[src/rtl/alu_pkg.sv]
// Shared types for the ALU arbiter: opcode encoding, arbiter FSM states and an opcode legality helper.
package alu_pkg;

  localparam int ALU_OP_W = 4;

  typedef enum logic [ALU_OP_W-1:0] {
    ALU_ADD  = 4'b0000,
    ALU_SUB  = 4'b0001,
    ALU_SLL  = 4'b0010,
    ALU_SLT  = 4'b0011,
    ALU_SLTU = 4'b0100,
    ALU_XOR  = 4'b0101,
    ALU_SRL  = 4'b0110,
    ALU_SRA  = 4'b0111,
    ALU_OR   = 4'b1000,
    ALU_AND  = 4'b1001
  } alu_op_e;

  localparam logic [ALU_OP_W-1:0] ALU_OP_LAST = 4'b1001;

  typedef enum logic [1:0] {
    IDLE = 2'd0,
    EXEC = 2'd1,
    RESP = 2'd2
  } arb_state_e;

  function automatic logic op_is_legal(input logic [ALU_OP_W-1:0] op);
    return op <= ALU_OP_LAST;
  endfunction

endpackage

[src/rtl/alu.sv]
// Combinational integer ALU for the R/I-type datapath; shifts use the low log2(DATA_WIDTH) bits of b.
module alu
  import alu_pkg::*;
#(
  parameter int DATA_WIDTH = 32
) (
  input  logic [DATA_WIDTH-1:0] a_i,
  input  logic [DATA_WIDTH-1:0] b_i,
  input  logic [ALU_OP_W-1:0]   op_i,
  output logic [DATA_WIDTH-1:0] res_o
);

  localparam int SH_W = (DATA_WIDTH > 1) ? $clog2(DATA_WIDTH) : 1;

  logic [SH_W-1:0] shamt;
  assign shamt = b_i[SH_W-1:0];

  always_comb begin
    res_o = '0;
    case (op_i)
      ALU_ADD:  res_o = a_i + b_i;
      ALU_SUB:  res_o = a_i - b_i;
      ALU_SLL:  res_o = a_i << shamt;
      ALU_SLT:  res_o = {{(DATA_WIDTH-1){1'b0}}, ($signed(a_i) < $signed(b_i))};
      ALU_SLTU: res_o = {{(DATA_WIDTH-1){1'b0}}, (a_i < b_i)};
      ALU_XOR:  res_o = a_i ^ b_i;
      ALU_SRL:  res_o = a_i >> shamt;
      ALU_SRA:  res_o = $unsigned($signed(a_i) >>> shamt);
      ALU_OR:   res_o = a_i | b_i;
      ALU_AND:  res_o = a_i & b_i;
      default:  res_o = '0;
    endcase
  end

endmodule

[src/rtl/rr_arbiter.sv]
// Round-robin arbiter: search starts at the pointer and wraps; pointer moves past the winner on update.
module rr_arbiter #(
  parameter int NUM_REQ = 2,
  parameter int ID_W    = (NUM_REQ > 1) ? $clog2(NUM_REQ) : 1
) (
  input  logic               clk_i,
  input  logic               rst_ni,
  input  logic [NUM_REQ-1:0] req_i,
  input  logic               en_i,
  input  logic               upd_i,
  output logic [NUM_REQ-1:0] gnt_o,
  output logic [ID_W-1:0]    gnt_idx_o,
  output logic               gnt_valid_o
);

  localparam int SW = ID_W + 1;

  logic [ID_W-1:0]    ptr_q, ptr_d;
  logic [ID_W-1:0]    slot_idx [NUM_REQ];
  logic [NUM_REQ-1:0] hit;
  logic               found;

  // Slot k is requester (ptr + k) mod NUM_REQ, so slot 0 has highest priority.
  for (genvar gi = 0; gi < NUM_REQ; gi++) begin : g_slot
    logic [SW-1:0] sum;
    assign sum           = {1'b0, ptr_q} + SW'(gi);
    assign slot_idx[gi]  = (sum >= SW'(NUM_REQ)) ? ID_W'(sum - SW'(NUM_REQ)) : sum[ID_W-1:0];
    assign hit[gi]       = req_i[slot_idx[gi]];
  end

  always_comb begin
    gnt_idx_o = '0;
    found     = 1'b0;
    for (int k = 0; k < NUM_REQ; k++) begin
      if (!found && hit[k]) begin
        found     = 1'b1;
        gnt_idx_o = slot_idx[k];
      end
    end
  end

  assign gnt_valid_o = en_i & found;

  for (genvar gi = 0; gi < NUM_REQ; gi++) begin : g_gnt
    assign gnt_o[gi] = gnt_valid_o && (gnt_idx_o == ID_W'(gi));
  end

  always_comb begin
    ptr_d = ptr_q;
    if (upd_i) begin
      ptr_d = (gnt_idx_o == ID_W'(NUM_REQ - 1)) ? '0 : gnt_idx_o + 1'b1;
    end
  end

  always_ff @(posedge clk_i or negedge rst_ni) begin
    if (!rst_ni) begin
      ptr_q <= '0;
    end else begin
      ptr_q <= ptr_d;
    end
  end

endmodule

[src/rtl/alu_arbiter.sv]
// Shares one ALU between NUM_REQ requesters: grant, execute for one cycle, hold a tagged response until accepted.
// Define ALU_ARB_OPCHECK_EN to flag illegal opcodes on rsp_err_o and force their result to zero.
module alu_arbiter
  import alu_pkg::*;
#(
  parameter int DATA_WIDTH = 32,
  parameter int NUM_REQ    = 2,
  parameter int ID_W       = (NUM_REQ > 1) ? $clog2(NUM_REQ) : 1
) (
  input  logic                          clk_i,
  input  logic                          rst_ni,
  input  logic [NUM_REQ-1:0]            req_valid_i,
  output logic [NUM_REQ-1:0]            req_ready_o,
  input  logic [NUM_REQ*DATA_WIDTH-1:0] req_a_i,
  input  logic [NUM_REQ*DATA_WIDTH-1:0] req_b_i,
  input  logic [NUM_REQ*ALU_OP_W-1:0]   req_op_i,
  output logic                          rsp_valid_o,
  input  logic                          rsp_ready_i,
  output logic [DATA_WIDTH-1:0]         rsp_data_o,
  output logic [ID_W-1:0]               rsp_id_o,
  output logic                          rsp_err_o
);

  arb_state_e state_q, state_d;

  logic [DATA_WIDTH-1:0] a_q, a_d, b_q, b_d;
  logic [ALU_OP_W-1:0]   op_q, op_d;
  logic [ID_W-1:0]       id_q, id_d;
  logic [DATA_WIDTH-1:0] data_q, data_d;
  logic [ID_W-1:0]       rsp_id_q, rsp_id_d;

  logic                  arb_en;
  logic                  gnt_valid;
  logic [ID_W-1:0]       gnt_idx;
  logic [NUM_REQ-1:0]    gnt;
  logic [DATA_WIDTH-1:0] sel_a, sel_b, alu_res;
  logic [ALU_OP_W-1:0]   sel_op;

  // Arbiter opens in IDLE, or in RESP when the result leaves this cycle; held shut during reset.
  assign arb_en = rst_ni && ((state_q == IDLE) || ((state_q == RESP) && rsp_ready_i));

  rr_arbiter #(
    .NUM_REQ (NUM_REQ),
    .ID_W    (ID_W)
  ) u_rr_arbiter (
    .clk_i       (clk_i),
    .rst_ni      (rst_ni),
    .req_i       (req_valid_i),
    .en_i        (arb_en),
    .upd_i       (gnt_valid),
    .gnt_o       (gnt),
    .gnt_idx_o   (gnt_idx),
    .gnt_valid_o (gnt_valid)
  );

  assign req_ready_o = gnt;

  always_comb begin
    sel_a  = req_a_i[DATA_WIDTH-1:0];
    sel_b  = req_b_i[DATA_WIDTH-1:0];
    sel_op = req_op_i[ALU_OP_W-1:0];
    for (int i = 1; i < NUM_REQ; i++) begin
      if (gnt_idx == ID_W'(i)) begin
        sel_a  = req_a_i[i*DATA_WIDTH +: DATA_WIDTH];
        sel_b  = req_b_i[i*DATA_WIDTH +: DATA_WIDTH];
        sel_op = req_op_i[i*ALU_OP_W +: ALU_OP_W];
      end
    end
  end

  alu #(
    .DATA_WIDTH (DATA_WIDTH)
  ) u_alu (
    .a_i   (a_q),
    .b_i   (b_q),
    .op_i  (op_q),
    .res_o (alu_res)
  );

  always_comb begin
    state_d = state_q;
    case (state_q)
      IDLE:    if (gnt_valid) state_d = EXEC;
      EXEC:    state_d = RESP;
      RESP:    if (rsp_ready_i) state_d = gnt_valid ? EXEC : IDLE;
      default: state_d = IDLE;
    endcase
  end

  // Response registers only change at the end of EXEC, so they stay put throughout RESP.
  always_comb begin
    a_d      = a_q;
    b_d      = b_q;
    op_d     = op_q;
    id_d     = id_q;
    data_d   = data_q;
    rsp_id_d = rsp_id_q;
    if (gnt_valid) begin
      a_d  = sel_a;
      b_d  = sel_b;
      op_d = sel_op;
      id_d = gnt_idx;
    end
    if (state_q == EXEC) begin
      data_d   = alu_res;
      rsp_id_d = id_q;
`ifdef ALU_ARB_OPCHECK_EN
      if (!op_is_legal(op_q)) data_d = '0;
`endif
    end
  end

  always_ff @(posedge clk_i or negedge rst_ni) begin
    if (!rst_ni) begin
      state_q  <= IDLE;
      a_q      <= '0;
      b_q      <= '0;
      op_q     <= '0;
      id_q     <= '0;
      data_q   <= '0;
      rsp_id_q <= '0;
    end else begin
      state_q  <= state_d;
      a_q      <= a_d;
      b_q      <= b_d;
      op_q     <= op_d;
      id_q     <= id_d;
      data_q   <= data_d;
      rsp_id_q <= rsp_id_d;
    end
  end

`ifdef ALU_ARB_OPCHECK_EN
  logic err_q, err_d;

  always_comb begin
    err_d = err_q;
    if (state_q == EXEC) err_d = !op_is_legal(op_q);
  end

  always_ff @(posedge clk_i or negedge rst_ni) begin
    if (!rst_ni) begin
      err_q <= 1'b0;
    end else begin
      err_q <= err_d;
    end
  end

  assign rsp_err_o = err_q;
`else
  assign rsp_err_o = 1'b0;
`endif

  assign rsp_valid_o = (state_q == RESP);
  assign rsp_data_o  = data_q;
  assign rsp_id_o    = rsp_id_q;

endmodule
[config.mk]
export PLATFORM = asap7
export DESIGN_NAME = alu_arbiter
export DESIGN_NICKNAME = d
export VERILOG_FILES = /design/src/rtl/alu_pkg.sv /design/src/rtl/alu.sv /design/src/rtl/rr_arbiter.sv /design/src/rtl/alu_arbiter.sv
export SDC_FILE = /design/constraint.sdc
export NUM_CORES = 1
export LEC_CHECK = 0
export CORE_MARGIN = 1
export CORE_UTILIZATION = 40
export CORNER = BC
export DETAILED_ROUTE_END_ITERATION = 8
export DONT_BUFFER_PORTS = 1
export PLACE_DENSITY = 0.53
export SLEW_MARGIN = 30
export SYNTH_ARGS = -nofsm -noshare
export SYNTH_HDL_FRONTEND = slang
export SYNTH_SLANG_ARGS = --single-unit
[constraint.sdc]
# times in ps, capacitances in fF
create_clock -name clk_i -period 450 [get_ports clk_i]
set_input_delay 67.5 -clock clk_i [delete_from_list [all_inputs] [get_ports clk_i]]
set_output_delay 67.5 -clock clk_i [all_outputs]
set_load 1 [all_outputs]
==> results.py, run 1 <==
metrics = {
    "status": {
        "status": "finished with violations",
        "violations": "max-slew violations",
    },
    "power": {
        "p_per_area_mw_per_mm2": 19300,
        "vdd_drop_max_v": 0.00445,
        "power_mw": 4.10,
        "power.leakage_nw": 128,
    },
    "drt": {
        "vias_per_cell": 9.04,
        "dr.first_iter.drc_count": 534,
        "vias": 17600,
        "dr.pass1.iters": 4,
        "wl_per_cell_um": 3.43,
        "wirelength_um": 6690,
        "final_antenna_net_count": 0,
        "drc_errors": 0,
    },
    "final_layout": {
        "final_cell_mix": "NAND2x1 (167), OA21x2 (153), OA211x2 (148), INVx1 (139), AO21x1 (138)",
        "final_layout_size_suffix_gt1_share_pct": 42.5,
        "area_growth_pct": 2.67,
        "finalCoreUtilization_pct": 41.7,
        "final_common_cell": "NAND2x1",
        "final_cells": 1949,
        "insertedDiodeCount": 0,
        "final_nets": 1922,
    },
    "grt": {
        "grt_pass1_wl_um": 9570,
        "use_m3_pct": 24.5,
        "grt-ovfl-total": 0,
        "m2_usage_pct": 30.0,
        "use_m4_pct": 5.25,
        "grt_max_degree": 107,
        "grtUsageTotal_pct": 12.9,
        "grt.busiest_layer": "M2",
        "grt_pass1_vias": 15300,
    },
    "synthesis": {
        "ys_seq_area_share_pct": 19.3,
        "netlist_area_um2": 206,
        "ys_ff_latch": 105,
        "yosysTopAreaCellShare_pct": 19.3,
        "synthTopCellsByArea": "DFFASRHQNx1 (19%), OA211x2 (8.4%), OA21x2 (7.6%)",
        "yosys_most_used_dff": "DFFASRHQNx1",
        "synth_top_area_cell": "DFFASRHQNx1",
        "synthArstFlopShare_pct": 100,
        "ys_warn_count": 1,
        "synth.avg_cell_area_um2": 0.116,
        "syn-instance-count": 1776,
        "synth_cell_types": 44,
    },
    "critical_path": {
        "cpMaxStageDelayCell": "OA211x2",
        "r2r-start": "a_q[13]",
        "arrival_ps": 352,
        "end_kind": "output pin",
        "crit_end": "req_ready_o[0]",
        "worstSetupStartpoint": "rst_ni",
        "critPathRequiredTime_ps": 383,
        "path_cells": "OA211x2, OAI21x1, INVx1, AND2x2",
        "crit_family": "compound AO/OA/AOI/OAI gates",
        "worst-path-buf-inv": 1,
        "cp.depth": 4,
        "cp_max_fo": 106,
        "slowest_delay_ps": 88,
        "r2r_end": "rsp_data_o[31]",
        "r2r_slack_ps": 38,
        "worstRegToRegCells": 16,
        "critPathLaunchType": "input port",
        "crit_type": "input port to output pin",
    },
    "clocking": {
        "htreeDepth": 3,
        "cts.clk_slew.worst_paths_ps": 18,
        "cts_tree": "done",
        "post_cts.repair.setup_buffers": 0,
        "clock-sinks": 105,
        "numCtsBuffers": 9,
        "clk_path_buf_depth": 2,
        "cts-root-buf": "BUFx8",
        "insertion_delay_ps": 49,
        "cts_resized": 0,
        "cts_hold_buffers": 0,
    },
    "die": {
        "io_pins": 178,
        "die_x_um": 24.7,
        "die_y_um": 24.7,
        "rows": 83,
        "dieArea_um2": 611,
        "core_region_area_um2": 508,
        "start_util_pct": 40.6,
    },
    "sta": {
        "skew_ps": 5.31,
        "fin_crit_ps": 419,
        "rsz0062_at_grt": "no",
        "slew_violations": 62,
        "slew_headroom_pct": -57.1,
        "max_freq_mhz": 2390,
        "setup_tns_ps": 0,
        "fin_crit_sh_pct": 93.2,
        "setup_viol": 0,
        "hold_viol": 0,
        "tightest_slew_ps": 503,
    },
    "placement": {
        "gp_congestion": 0.667,
        "io_buffers": 0,
        "dp_cells": 1933,
        "dpl.hpwl_um": 5390,
    },
    "min_path": {
        "holdCritPathClass": "input port to async pin",
    },
    "flow_run": {
        "cap_violations": 0,
    },
}
[cell families after synthesis]
| group | after synthesis | synth area share, % |
|---|---|---|
| compound gates | 707 | 39.8 |
| xor+xnor | 79 | 6.15 |
| fa+ha+maj | 35 | 2.33 |
| buf+inv | 304 | 8.88 |
| flops | 105 | 19.3 |
| other cells | 2 | 0.0424 |
| simple gates | 544 | 23.5 |
[per-layer routing]
layer / up-vias / wire [µm]
M2: 9942 / 2570
M6: 0 / 0
M5: 0 / 237
M1: 6251 / -
M3: 1268 / 3060
M4: 161 / 835
M7: - / 0
[cells in the mapped netlist (all sizes together) (11+ instances only)]
cell type,count
AO21,139
XNOR2,52
DFFASRHQN,105
OR3,55
BUF,164
AND3,39
OAI21,33
OR4,18
AO22,29
OA211,148
OA22,12
AND4,11
AO32,12
AOI22,14
AO221,28
MAJ,32
AND2,93
XOR2,27
AO222,33
NOR2,32
INV,140
OR2,121
NAND2,167
OA21,153
AOI21,76
[worst reg2reg max path, stage delays in order (launching register included)]
cell and delay [ps]:
DFFASRHQNx1 64, XNOR2x2 33, AND2x2 20, AND3x1 19
AO221x1 20, AOI21x1 13, OA21x2 26, OA21x2 25
OR4x1 27, AND2x2 18, FAx1 33, NAND2x1 9
OA211x2 28, AND4x1 13, OA211x2 28, OAI21x1 6
OA21x2 18
[power breakdown]
group / leakage [nW] / internal [mW] / switching, mW / total [mW]
Sequential: 12.5 / 0.513 / 0.176 / 0.690
Clock: 2.23 / 0.120 / 0.152 / 0.272
Combinational: 113 / 1.54 / 1.60 / 3.14
[metrics by stage]
stage / hold slack [ps] / cell area (µm²) / setup WS [ps]
2_1_floorplan: 37.2 / 211 / 58.4
3_3_place_gp: 39.4 / 209 / 48.5
3_5_place_dp: 38.9 / 209 / 46.8
4_1_cts: 7.99 / 212 / 42.3
5_1_grt: 6.81 / 212 / 30.1
6_report: 10.5 / 212 / 30.7
[layout make-up]
class | count | area, µm²
clock inverters | 6 | 1.56
clock buffers | 10 | 1.81
well taps | 166 | 4.84
fillers | 2671 | 296
flip-flops and latches | 105 | 39.8
multi-input cells | 1365 | 148
repair buffers | 51 | 4.93
tie cells | 106 | 4.64
inverters | 140 | 6.14
[flip-flops by register name, summed over array words and instances (netlist names)]
name	cells
op_q	4
b_q	32
a_q	32
u_rr_arbiter.ptr_q	1
id_q	1
rsp_id_o	1
rsp_data_o	32
state_q	2
[worst min-delay path by stage]
stage / from / endpoint / slack [ps] / depth (start not counted)
2_1_floorplan: rsp_data_o[28] / rsp_data_o[28] / 37 / 1
3_3_place_gp: rsp_data_o[19] / rsp_data_o[19] / 39 / 1
3_5_place_dp: rsp_data_o[14] / rsp_data_o[14] / 39 / 1
4_1_cts: rst_ni / rsp_data_o[3] / 8 / 0
5_1_grt: rst_ni / rsp_data_o[3] / 7 / 0
6_report: rst_ni / rsp_data_o[3] / 10 / 0
Power figures use the tool's default switching activity.
==> inputs of run 2 (changes only) <==
- ABC_AREA: default -> 1
==> run 2 against run 1 <==
Compared with the run above: the run now ends clean; wire length is 32% higher; clock skew is 5.6 ps higher; power is 12% higher; critical path depth is 11 higher; cell count is 27% higher; register-to-register slack better by 42 ps; clock power is 7% lower; critical path type is now register to register; critical endpoint is now rsp_data_o[31]; largest power group unchanged.
==> results.py, run 2 <==
metrics = {
    "placement": {
        "io_buffers": 0,
        "dpl.hpwl_um": 7550,
        "pre_cts_slack_ps": 96.7,
        "gp_congestion": 0.698,
        "placed_area_um2": 251,
    },
    "clocking": {
        "cts_resized": 0,
        "htreeDepth": 3,
        "post_cts.repair.setup_buffers": 0,
        "clock-sinks": 105,
        "numCtsBuffers": 9,
        "cts-root-buf": "BUFx8",
        "insertion_delay_ps": 54,
        "cts.clk_slew.worst_paths_ps": 25,
        "clk_path_buf_depth": 2,
        "cts_tree": "done",
        "cts_hold_buffers": 0,
    },
    "sta": {
        "whs_ps": 1.35,
        "max_freq_mhz": 2700,
        "worst_slack_ps": 79.7,
        "setup_tns_ps": 0,
        "tightest_slew_ps": 224,
        "fin_crit_ps": 370,
        "skew_ps": 10.9,
        "setup_viol": 0,
        "slew_headroom_pct": 30.0,
        "hold_viol": 0,
        "slew_violations": 0,
        "rsz0062_at_grt": "no",
        "fin_crit_sh_pct": 82.3,
    },
    "power": {
        "vdd_drop_max_v": 0.00469,
        "power.leakage_nw": 142,
        "p_per_area_mw_per_mm2": 18100,
    },
    "synthesis": {
        "syn-instance-count": 2270,
        "ys_warn_count": 1,
        "synth_commonest_cells": "NAND2x1 (374), AOI21x1 (280), INVx1 (240)",
        "synth.avg_cell_area_um2": 0.110,
        "synth.most_common_cell": "NAND2x1",
        "synthArstFlopShare_pct": 100,
        "synth_cell_types": 45,
        "yosysTopAreaCellShare_pct": 16.0,
        "ys_ff_latch": 105,
        "yosys_most_used_dff": "DFFASRHQNx1",
        "netlist_area_um2": 249,
        "synthTopCellsByArea": "DFFASRHQNx1 (16%), NAND2x1 (13%), AOI21x1 (13%)",
        "ys_seq_area_share_pct": 16.0,
        "synth_top_area_cell": "DFFASRHQNx1",
    },
    "grt": {
        "grtUsageTotal_pct": 14.2,
        "grt-ovfl-total": 0,
        "grt_pass1_vias": 17700,
        "grt_pass1_wl_um": 12200,
        "grt_max_degree": 107,
    },
    "critical_path": {
        "critPathRequiredTime_ps": 491,
        "cpMaxStageDelayCell": "DFFASRHQNx1",
        "crit_top_cell": "AOI21x1",
        "r2r_slack_ps": 80,
        "path_cells": "INVx3, NOR2x1, OAI21x1, INVx1, AOI21x1, OAI21x1, NAND2x2, NAND2x2, AOI21x1, FAx1, AOI22x1, AND4x1, NAND2x1, AOI211x1, AOI21x1",
        "end_kind": "register",
        "arrival_ps": 411,
        "worstRegToRegCells": 15,
        "r2r_end": "rsp_data_o[31]",
        "cp_max_fo": 12,
        "critPathLaunchType": "register",
        "r2r-start": "b_q[3]",
        "slowest_delay_ps": 72,
        "crit_type": "register to register",
    },
    "die": {
        "rows": 92,
        "start_util_pct": 40.3,
        "dieArea_um2": 727,
        "core_region_area_um2": 618,
        "io_pins": 178,
        "die_x_um": 27.0,
        "die_y_um": 27.0,
    },
    "final_layout": {
        "final_nets": 2429,
        "area_growth_pct": 1.84,
        "fin_area_um2": 254,
        "final_layout_size_suffix_gt1_share_pct": 15.8,
        "final_cell_mix": "NAND2x1 (374), AOI21x1 (280), INVx1 (239), NOR2x1 (229), OAI21x1 (212)",
        "final_common_cell": "NAND2x1",
        "insertedDiodeCount": 0,
    },
    "drt": {
        "vias": 20800,
        "wirelength_um": 8830,
        "wl_per_cell_um": 3.57,
        "vias_per_cell": 8.41,
        "final_antenna_net_count": 0,
        "dr.first_iter.drc_count": 413,
        "dr.pass1.iters": 5,
        "drc_errors": 0,
    },
    "flow_run": {
        "cap_violations": 0,
    },
    "min_path": {
        "holdCritPathClass": "input port to async pin",
    },
    "status": {
        "status": "complete, no violations",
    },
}
-- run 2: changes by cell type after synthesis, sizes merged, moves of 29 or more --
cell	previous run	this run
AO21	139	177
AO222	33	0
AOI21	76	280
BUF	164	124
INV	140	260
NAND2	167	394
NOR2	32	245
OA21	153	63
OA211	148	6
OAI21	33	212
OR2	121	37
OR3	55	2
XNOR2	52	23
-- run 2: critical path, delay by kind of cell, from the launching register on --
kind	cells	cell delay (ps)
DFF	1	72
adders and majority gates	1	39
and+or+nand+nor	5	84
AOI/OAI and AO/OA	7	113
buffers and inverters	2	44
-- run 2: power by group --
| group | switching [mW] | internal (mW) |
|---|---|---|
| clock network | 0.148 | 0.106 |
| registers | 0.199 | 0.506 |
| logic | 2.43 | 1.21 |
| total | 2.77 | 1.83 |
-- run 2: layer usage --
metal	up-vias	wire, µm	global-route usage (%)
M6	0	0	0
M2	11700	3390	34.2
M5	2	220	2.61
M1	7417	-	-
M7	-	0	0
M3	1547	4040	26.9
M4	136	1180	6.06
-- run 2: final cells by class --
cell class / instances / area [µm²]
Fill cell: 3416 / 364
Tie cell: 106 / 4.64
Inverter: 260 / 11.7
Timing Repair Buffer: 24 / 2.33
Multi-Input combinational cell: 1779 / 187
Tap cell: 184 / 5.37
Clock buffer: 10 / 1.65
Sequential cell: 105 / 39.8
Clock inverter: 6 / 1.28
-- run 2: worst max path at each step --
stage / start / to / cells past startpoint
final: b_q[3] / rsp_data_o[31] / 15
after global routing: b_q[3] / rsp_data_o[31] / 15
after CTS: b_q[3] / rsp_data_o[31] / 15
after detailed placement: b_q[3] / rsp_data_o[31] / 15
after global placement: b_q[3] / rsp_data_o[31] / 15
after floorplan: a_q[25] / rsp_data_o[31] / 15
-- run 2: per-stage QoR --
stage | std cells | total power [mW] | util [%]
finish | 2474 | 4.60 | 41.1
global route | 2474 | 4.73 | 41.1
CTS | 2474 | 4.55 | 41.1
detailed placement | 2458 | 4.30 | 40.6
global placement | 2458 | 4.29 | 40.6
floorplan | 2374 | 3.82 | -
-- run 2: cell families (layout without fill, tap and decap cells) --
kind of cell             after synthesis  after routing  share of synthesized area (%)
adder cells (fa/ha/maj)               13             13                          0.772
other                                  2            106                         0.0351
XOR/XNOR                              61             61                           3.94
flip-flops                           105            105                           16.0
buffers and inverters                384            300                           8.96
AO/OA/AOI/OAI                        834            834                           37.6
AND/OR/NAND/NOR                      871            871                           32.7
==> inputs of run 3 (changes only) <==
- clock period: 450 -> 350 ps (I/O delays scaled with it)
==> run 3 against run 2 <==
Compared with the run above: critical path type unchanged; first-iteration DRC count up 7.7%; critical endpoint is now rsp_data_o[14]; critical path depth down 2; clock skew down 3.8 ps; setup slack worse by 77 ps; sequential cell count unchanged; worst hold slack better by 2.0 ps; largest cell class unchanged; sequential share of layout area down 0.43 points.
==> results.py, run 3 (synthesis results as in run 2) <==
metrics = {
    "critical_path": {
        "crit_type": "register to register",
        "cpMaxStageDelayCell": "DFFASRHQNx1",
        "end_kind": "register",
        "critPathRequiredTime_ps": 386,
        "crit_family": "simple AND/OR/NAND/NOR gates",
        "critPathLaunchType": "register",
        "cp_max_fo": 63,
        "slowest_delay_ps": 58,
        "path_cells": "BUFx6f, NOR2x1, INVx1, NAND2x1, INVx1, OA21x2, INVx1, OAI21x1, NAND2x1, NOR2x1, OAI21x1, NOR2x1, AOI21x1",
        "arrival_ps": 383,
        "r2r-start": "b_q[2]",
        "worst-path-buf-inv": 4,
        "worstSetupStartpoint": "b_q[2]",
    },
    "drt": {
        "vias_per_cell": 8.38,
        "wl_per_cell_um": 3.50,
        "vias": 21400,
        "dr.first_iter.drc_count": 445,
        "drc_errors": 0,
        "wirelength_um": 8920,
        "dr.pass1.iters": 5,
        "final_antenna_net_count": 0,
    },
    "grt": {
        "m2_usage_pct": 35.3,
        "grt_pass1_wl_um": 12400,
        "grt-ovfl-total": 0,
        "grt_pass1_vias": 18100,
        "grtUsageTotal_pct": 14.4,
        "use_m3_pct": 27.1,
        "use_m4_pct": 5.43,
        "grt.busiest_layer": "M2",
        "grt_max_degree": 70,
    },
    "flow_run": {
        "cap_violations": 0,
    },
    "sta": {
        "max_freq_mhz": 2880,
        "hold_viol": 0,
        "setup_tns_ps": 0,
        "skew_ps": 7.10,
        "worst_slack_ps": 3.12,
        "rsz0062_at_grt": "no",
        "fin_crit_ps": 347,
        "slew_headroom_pct": 34.0,
        "setup_viol": 0,
        "fin_crit_sh_pct": 99.1,
        "slew_violations": 0,
        "tightest_slew_ps": 211,
    },
    "final_layout": {
        "final_layout_size_suffix_gt1_share_pct": 18.4,
        "area_growth_pct": 4.73,
        "insertedDiodeCount": 0,
        "final_common_cell": "NAND2x1",
        "final_cell_mix": "NAND2x1 (374), AOI21x1 (280), INVx1 (239), NOR2x1 (229), OAI21x1 (212)",
        "fin_area_um2": 261,
        "final_nets": 2504,
    },
    "placement": {
        "dpl.hpwl_um": 7640,
        "gp_congestion": 0.676,
        "io_buffers": 0,
        "pre_cts_slack_ps": 25.2,
        "placed_area_um2": 257,
    },
    "power": {
        "power_switching_mw": 3.61,
        "p_seq_share_pct": 13.7,
        "vdd_drop_max_v": 0.00487,
        "swShare_pct": 59.4,
        "p_comb_share_pct": 80.7,
        "power.leakage_nw": 148,
        "power_mw": 6.08,
        "clock_power_share_pct": 5.6,
        "p_per_area_mw_per_mm2": 23300,
        "p_int_mw": 2.47,
    },
    "clocking": {
        "numCtsBuffers": 9,
        "clk_path_buf_depth": 2,
        "insertion_delay_ps": 51,
        "cts_resized": 0,
        "cts_tree": "done",
        "post_cts.repair.setup_buffers": 0,
        "htreeDepth": 3,
        "clock-sinks": 105,
        "cts.clk_slew.worst_paths_ps": 21,
        "cts_hold_buffers": 2,
        "cts-root-buf": "BUFx8",
    },
    "die": {
        "start_util_pct": 40.3,
        "core_region_area_um2": 618,
        "io_pins": 178,
        "die_y_um": 27.0,
        "die_x_um": 27.0,
        "dieArea_um2": 727,
        "rows": 92,
    },
    "min_path": {
        "min_from": "req_a_i[53]",
        "holdCritPathClass": "input port to register",
    },
    "status": {
        "status": "complete, no violations",
    },
}
==> run 3: layout make-up <==
type / instances / area (µm²)
clock buffers: 10 / 1.75
clock inverters: 6 / 1.28
fillers: 3369 / 357
inverters: 260 / 11.7
multi-input cells: 1779 / 187
flip-flops and latches: 105 / 39.8
well taps: 184 / 5.37
tie cells: 106 / 4.64
repair buffers: 99 / 9.45
==> run 3: power by group through the flow <==
stage | registers, mW | logic, mW | clock network (mW)
after floorplan | 0.786 | 4.12 | 0
after global placement | 0.837 | 4.81 | 0
after detailed placement | 0.844 | 4.82 | 0
after CTS | 0.833 | 4.83 | 0.342
after global routing | 0.845 | 5.05 | 0.357
final | 0.832 | 4.91 | 0.339
==> run 3: worst paths after layout <==
check / to / cells after the start / slack [ps]
setup / recovery: rsp_data_o[14] / 13 / 3
hold / removal: a_q[21] / 1 / 3
setup reg to reg: rsp_data_o[14] / 13 / 3
hold reg to reg: rsp_data_o[1] / 1 / 42
max in group asynchronous: a_q[6] / 2 / 273
min in group asynchronous: u_rr_arbiter.ptr_q / 1 / 12
==> run 3: metrics by stage <==
| step | hold WS (ps) | instances | util (%) |
|---|---|---|---|
| after floorplan | 35.6 | 2374 | - |
| after global placement | 41.9 | 2521 | 41.5 |
| after detailed placement | 41.5 | 2521 | 41.5 |
| after CTS | 0.567 | 2539 | 42.0 |
| after global routing | 0.248 | 2549 | 42.2 |
| final | 3.39 | 2549 | 42.2 |
==> run 3: metal layers <==
layer  up-vias  routed length [µm]
M3        1710                4050
M2       11900                3380
M5           4                 257
M7           -                   0
M6           2                   0
M4         159                1240
M1        7566                   -
